[config.mk]
export PLATFORM = ihp-sg13g2
export DESIGN_NAME = reg_file
export DESIGN_NICKNAME = d
export VERILOG_FILES = /design/src/rtl/cpu_pkg.sv /design/src/rtl/wr_decoder.sv /design/src/rtl/reg_file.sv
export SDC_FILE = /design/constraint.sdc
export NUM_CORES = 2
export LEC_CHECK = 0
export BUFFER_PORTS_ARGS = -buffer_cell sg13g2_buf_4
export CORE_ASPECT_RATIO = 1.2
export CORE_UTILIZATION = 45
export CTS_CLUSTER_SIZE = 4
export DETAILED_ROUTE_END_ITERATION = 8
export HOLD_SLACK_MARGIN = 0.03
export SLEW_MARGIN = 10
export SYNTH_ARGS = -nofsm -noshare
export SYNTH_HDL_FRONTEND = slang
export SYNTH_SLANG_ARGS = --single-unit
[constraint.sdc]
create_clock -name clk -period 3.2 [get_ports clk]
set_input_delay 0.16 -clock clk [delete_from_list [all_inputs] [get_ports clk]]
set_output_delay 0.16 -clock clk [all_outputs]
set_load 0.02 [all_outputs]
[src/rtl/cpu_pkg.sv]
// Shared datapath constants for simple_cpu: register width, count and
// the hardwired-zero register index.
package cpu_pkg;
    localparam int XLEN       = 32;
    localparam int REG_ADDR_W = 5;
    localparam int NUM_REGS   = 32;
    localparam logic [REG_ADDR_W-1:0] ZERO_REG = 5'd0;
endpackage

[src/rtl/wr_decoder.sv]
// Write-port demultiplexer: turns a register index into a one-hot enable
// vector. Entry 0 is never enabled, so x0 can never be written.
module wr_decoder
    import cpu_pkg::*;
#(
    parameter int ADDR_W = REG_ADDR_W,
    parameter int DEPTH  = NUM_REGS
) (
    input  logic              en,
    input  logic [ADDR_W-1:0] addr,
    output logic [DEPTH-1:0]  onehot
);

    always_comb begin
        onehot = '0;
        for (int i = 1; i < DEPTH; i++) begin
            if (en && addr == ADDR_W'(i)) begin
                onehot[i] = 1'b1;
            end
        end
    end

endmodule

[src/rtl/reg_file.sv]
// General-purpose register file: one synchronous write port, two
// combinational read ports with optional write-through bypass; x0 reads 0.
module reg_file
    import cpu_pkg::*;
#(
    parameter int WIDTH  = XLEN,
    parameter int DEPTH  = NUM_REGS,
    parameter int ADDR_W = REG_ADDR_W,
    parameter int BYPASS = 1
) (
    input  logic              clk,
    input  logic              rst,
    input  logic              we,
    input  logic [ADDR_W-1:0] waddr,
    input  logic [WIDTH-1:0]  wdata,
    input  logic [ADDR_W-1:0] raddr1,
    output logic [WIDTH-1:0]  rdata1,
    input  logic [ADDR_W-1:0] raddr2,
    output logic [WIDTH-1:0]  rdata2
);

    logic [WIDTH-1:0] regs [DEPTH];
    logic [DEPTH-1:0] wr_en;

    wr_decoder #(
        .ADDR_W (ADDR_W),
        .DEPTH  (DEPTH)
    ) u_wr_decoder (
        .en     (we),
        .addr   (waddr),
        .onehot (wr_en)
    );

    // Reset wins over a coincident write; wr_en[0] is always low so x0 stays 0.
    always_ff @(posedge clk) begin
        if (rst) begin
            for (int i = 0; i < DEPTH; i++) begin
                regs[i] <= '0;
            end
        end else begin
            for (int i = 0; i < DEPTH; i++) begin
                if (wr_en[i]) begin
                    regs[i] <= wdata;
                end
            end
        end
    end

    always_comb begin
        rdata1 = regs[raddr1];
        if (raddr1 == ADDR_W'(ZERO_REG)) begin
            rdata1 = '0;
        end else if (BYPASS != 0 && !rst && we && waddr == raddr1) begin
            rdata1 = wdata;
        end
    end

    always_comb begin
        rdata2 = regs[raddr2];
        if (raddr2 == ADDR_W'(ZERO_REG)) begin
            rdata2 = '0;
        end else if (BYPASS != 0 && !rst && we && waddr == raddr2) begin
            rdata2 = wdata;
        end
    end

endmodule

# Word level (Yosys, flattened, before mapping)

Memories as Yosys holds them, arrays and structs flattened.
Index checks and enable logic that the tools add are counted.
Widths: inputs -> output; s select.

Input bits: 50
Output and inout port bits: 64
Memories: 1
Logic and storage cells: 263
Register bits after elaboration: 0
Memory bits (writable): 1024

Reduce and logical (&&, ||, !) cells: 37
Equality and inequality tests: 33
Mux-type cells: 161
Bitwise logic cells: 31

Memory list:

| memory | words | bits a word | read ports | clocked after memory_dff | write ports | RTL line       | RTL |
|---|---|---|---|---|---|---|---|
| regs   | 32    | 32          | 2          | 0                        | 32          | reg_file.sv:22 | `logic [WIDTH-1:0] regs [DEPTH];` |

Operators with widths:

| operator           | count |
|---|---|
| $mux 32            | 35 |
| $mux 1             | 126 |
| $eq 5x5->1 const B | 16 |
| $eq 5x4->1 const B | 8 |
| $logic_and 1x1->1  | 34 |
| $or 1x1->1         | 31 |
| $eq 5x3->1 const B | 4 |
| $eq 5x2->1 const B | 2 |
| $eq 5x5->1         | 2 |
| $logic_not 5->1    | 2 |
| $eq 5x1->1 const B | 1 |
| $logic_not 1->1    | 1 |

# Longest topological paths before layout

Depth after elaboration: 7
Depth in mapped cells: 11
Depth with buffers taken out: 6

# By module

From an unflattened synthesis, not the netlist that was laid out.

Cells, all modules: 6176
Area, all modules: 112488.3 um^2

Modules (own cells, without submodules):

| module     | area each (um^2) | cells an instance | times used | sequential area each (um^2) |
|---|---|---|---|---|
| reg_file   | 111980.2         | 6128              | 1          | 50164.5 |
| wr_decoder | 508.0            | 48                | 1          | 0.0 |

# Worst setup path after synthesis

OpenSTA, ideal clock, no wires.

Kind: input-to-output
Start point: input port raddr1[0]
End point: output port rdata1[0]
Required time: 3040 ps
Arrival: 1154 ps
Path slack: 1886 ps
Path buffers: 3
Stages on the path: 8
Cell sequence: buf_8 buf_8 buf_4 mux4_1 a22oi_1 nand2_1 a221oi_1 a21oi_1

Cells in the longest elaborated chain, start to end: 4
Elaborated cells between the ends (all ways): 6
Classes of those cells: 1 x eq/ne; 2 x mux; 2 x reduce/logical; 1 x memory

Ends and longest elaborated chain:

| what                                                  | RTL line       | RTL |
|---|---|---|
| start, declared                                       | reg_file.sv:16 | `input logic [ADDR_W-1:0] raddr1,` |
| branches (longest 3 deep; another with $mem_v2 32x32) | -              |  |
| $mux 32 *                                             | reg_file.sv:51 | `if (raddr1 == ADDR_W'(ZERO_REG)) begin` |
| end, declared                                         | reg_file.sv:17 | `output logic [WIDTH-1:0] rdata1,` |

Every way passes the cells marked *.

# Worst setup path after layout

Start point: input port raddr2[4]
End point: output port rdata2[24]

Cells in the longest elaborated chain, start to end: 4
Elaborated cells between the ends (all ways): 6
Classes of those cells: 1 x eq/ne; 2 x mux; 2 x reduce/logical; 1 x memory

Ends and longest elaborated chain:

| what                                                  | RTL line       | RTL |
|---|---|---|
| start, declared                                       | reg_file.sv:18 | `input logic [ADDR_W-1:0] raddr2,` |
| branches (longest 3 deep; another with $mem_v2 32x32) | -              |  |
| $mux 32 *                                             | reg_file.sv:60 | `if (raddr2 == ADDR_W'(ZERO_REG)) begin` |
| end, declared                                         | reg_file.sv:19 | `output logic [WIDTH-1:0] rdata2` |

Marked as above.

==> flow_metrics.py <==
metrics = {
    "synthesis": {
        "yosys.area_share.simple_pct": 18.2,
        "synthMuxAreaShare_pct": 16.2,
        "yosysSeqAreaShare_pct": 42.5,
        "synth_xor_area_share_pct": 0.127,
        "yosys.area.top_type": "dfrbpq_1",
        "synth_seq_cells": 992,
        "synth_cells": 6223,
        "syn_area_sq_um": 114000,
        "yosysTopAreaCellShare_pct": 42.5,
        "ys_top_cells_by_area": "dfrbpq_1 42%, mux4_1 13%, nand2_1 7.9%",
        "synth_compound_area_share_pct": 12.3,
        "synth_most_common_cell": "nand2_1",
        "synth_comb_area_leader": "simple AND/OR/NAND/NOR gates",
        "synth_commonest_cells": "1,245 x nand2_1, 992 x dfrbpq_1, 670 x o21ai_1, 602 x nand2b_1, 395 x mux4_1",
        "ys_warn_count": 1,
        "synth_ff_type": "dfrbpq_1",
        "syn-mean-instance-area_sq_um": 18.4,
        "ys_types": 38,
    },
    "pwr": {
        "p_leak_nw": 8250,
        "power_density_nw_per_um2": 299,
        "ir_drop_mv": 9.01,
    },
    "global_routing": {
        "grt_max_degree": 17,
        "grt_overflow": 0,
        "grt_pass1_wl_um": 464000,
        "antenna_found_initial": 5,
        "globalRouteTotalUtil_pct": 14.4,
        "grt_pass1_vias": 51800,
    },
    "cts": {
        "cts_resized": 0,
        "postCtsSetupBuffers": 0,
        "htreeDepth": 6,
        "cts_root_buf": "buf_16",
        "clkTransAtPathRegs_ns": 0.02,
        "clk_latency_ns": 0.42,
        "clockBufferDepth": 4,
        "cts_tree": "done",
        "cts_sinks": 992,
        "cts_buffers": 329,
    },
    "sta": {
        "slew_viol_final": 0,
        "setup_violations": 0,
        "timing.final.ws_setup_ns": 0.235,
        "relSlewSlack_pct": 59.2,
        "drv_fanout": 3,
        "rsz0062_at_grt": "false",
        "fin_setup_tns_ns": 0,
        "finalHoldViolCount": 0,
        "period_share_pct": 92.7,
        "skew_ns": 0,
        "fin_crit_ns": 2.97,
        "fmax_mhz": 337,
        "worst_slew_pin_slew_ns": 1.02,
    },
    "placed_design": {
        "place_hpwl_um": 254000,
        "post-place-ws_ns": 0.310,
        "port_buffers": 113,
        "place_congestion": 0.544,
    },
    "cells_and_area": {
        "largest_reg_flops": 992,
        "reg_top3": "regs: 992 flops",
        "nets": 7969,
        "area_delta_synth_final_pct": 17.5,
        "drive_gt1_share_pct": 12.4,
        "top_register": "regs",
        "nFillCells": 13600,
    },
    "critical_path": {
        "critPathRequiredTime_ns": 3.04,
        "cp-start-kind": "input port",
        "crit_type": "in -> out",
        "critPathMaxFanout": 8,
        "worst_ep_arrival_time_ns": 2.81,
        "crit_path_end_kind": "primary output",
    },
    "floorplan": {
        "die-height_um": 587,
        "initial_core_util_pct": 45.4,
        "taps": 0,
        "die-area_sq_um": 291000,
        "rows": 145,
        "die_w_um": 495,
        "core_sq_um": 252000,
        "io_pins": 114,
    },
    "run_status": {
        "violations": "fanout limit",
        "status": "finished with violations",
    },
    "drt": {
        "metal2Wirelength_um": 154000,
        "vias": 54300,
        "drt-pass1-iter-count": 6,
        "ant_nets": 0,
        "drt-initial-drc-count": 5153,
        "wl_metal4_um": 32200,
        "drt-vias-per-instance": 6.84,
        "avgRoutedWirePerCell_um": 42.0,
        "drt_wl_total_um": 333000,
        "drc": 0,
        "metal3WireLength_um": 145000,
    },
    "run": {
        "drv_cap": 0,
    },
    "hold_path": {
        "hold_class": "in -> reg",
    },
}
## stage by stage
step           instances  utilization [%]  total power (W)  area, sq um  hold WS (ns)
2_1_floorplan       7214                -           0.0188       122000         0.285
3_3_place_gp        7557             47.1           0.0193       119000         0.297
3_5_place_dp        7557             47.1           0.0194       119000         0.302
4_1_cts             7924             53.3           0.0401       134000        0.0314
5_1_grt             7933             53.3           0.0408       134000        0.0769
6_report            7934             53.3           0.0402       134000         0.134
## final timing paths
kind,start,to,slack (ns),depth (start not counted)
hold reg to reg,regs[26][13]$_DFFE_PP_,regs[26][13]$_DFFE_PP_,0.31,2
hold / removal,wdata[25],regs[31][25]$_DFFE_PP_,0.13,4
setup reg to reg,regs[14][11]$_SDFFCE_PN0P_,regs[14][11]$_SDFFCE_PN0P_,2.64,2
setup / recovery,raddr2[4],rdata2[24],0.23,11
## cell type report
cell class,count,area [sq um],area share (%)
tie cells,992,7200,5.35
repair buffers,1112,9550,7.11
diodes,9,49.0,0.0364
inverters,16,92.5,0.0688
flip-flops and latches,992,48600,36.1
multi-input cells,4476,53700,39.9
clock buffers,337,15300,11.4
## layer usage
layer | share of wire, % | vias to the layer above | GRT usage, %
Metal5 | 0.52 | - | 0.152
Metal1 | - | 25300 | -
Metal3 | 44 | 3051 | 22.8
Metal2 | 46 | 25800 | 33.7
Metal4 | 9.7 | 120 | 1.93
## cells by family after synthesis
logic type	Yosys count
AO/OA/AOI/OAI	1388
XOR/XNOR	10
buffers and inverters	754
flip-flops	992
multiplexers	590
other	1
AND/OR/NAND/NOR	2488
## cell usage in the layout, fill, tap and decap left out, drive strengths merged
cell type,count
and3,1
mux4,395
nand3,15
buf,1418
nand4,4
nor4,52
and4,1
inv,16
or2,55
a221oi,101
xor2,4
nand2,1508
or4,3
a21o,39
and2,13
xnor2,6
nor2b,42
antennanp,9
tiehi,992
a22oi,83
dfrbpq,992
mux2,195
a21oi,495
nand2b,602
nor2,126
nor3,60
or3,3
dlygate4sd3,31
nand3b,3
o21ai,670
## what timing repair did
item,CTS,global route
hold buffers,30,1
setup endpoints to repair,0,0
endpoints found under the hold margin,314,1
## power by group
part / switching, W / internal [W] / total, W
clock network: 0.00560 / 0.0153 / 0.0209
registers: 0.0000408 / 0.0169 / 0.0170
logic: 0.00132 / 0.00106 / 0.00238
total: 0.00696 / 0.0332 / 0.0402
## worst max-delay path: stages
cell     delay [ns]
buf_4          0.09
buf_1          0.17
nor2_1         0.81
nand3_1        0.51
o21ai_1        0.20
buf_8          0.18
buf_2          0.21
nor4_1         0.10
o21ai_1        0.13
o21ai_1        0.12
buf_4          0.11
Power figures use the tool's default switching activity.
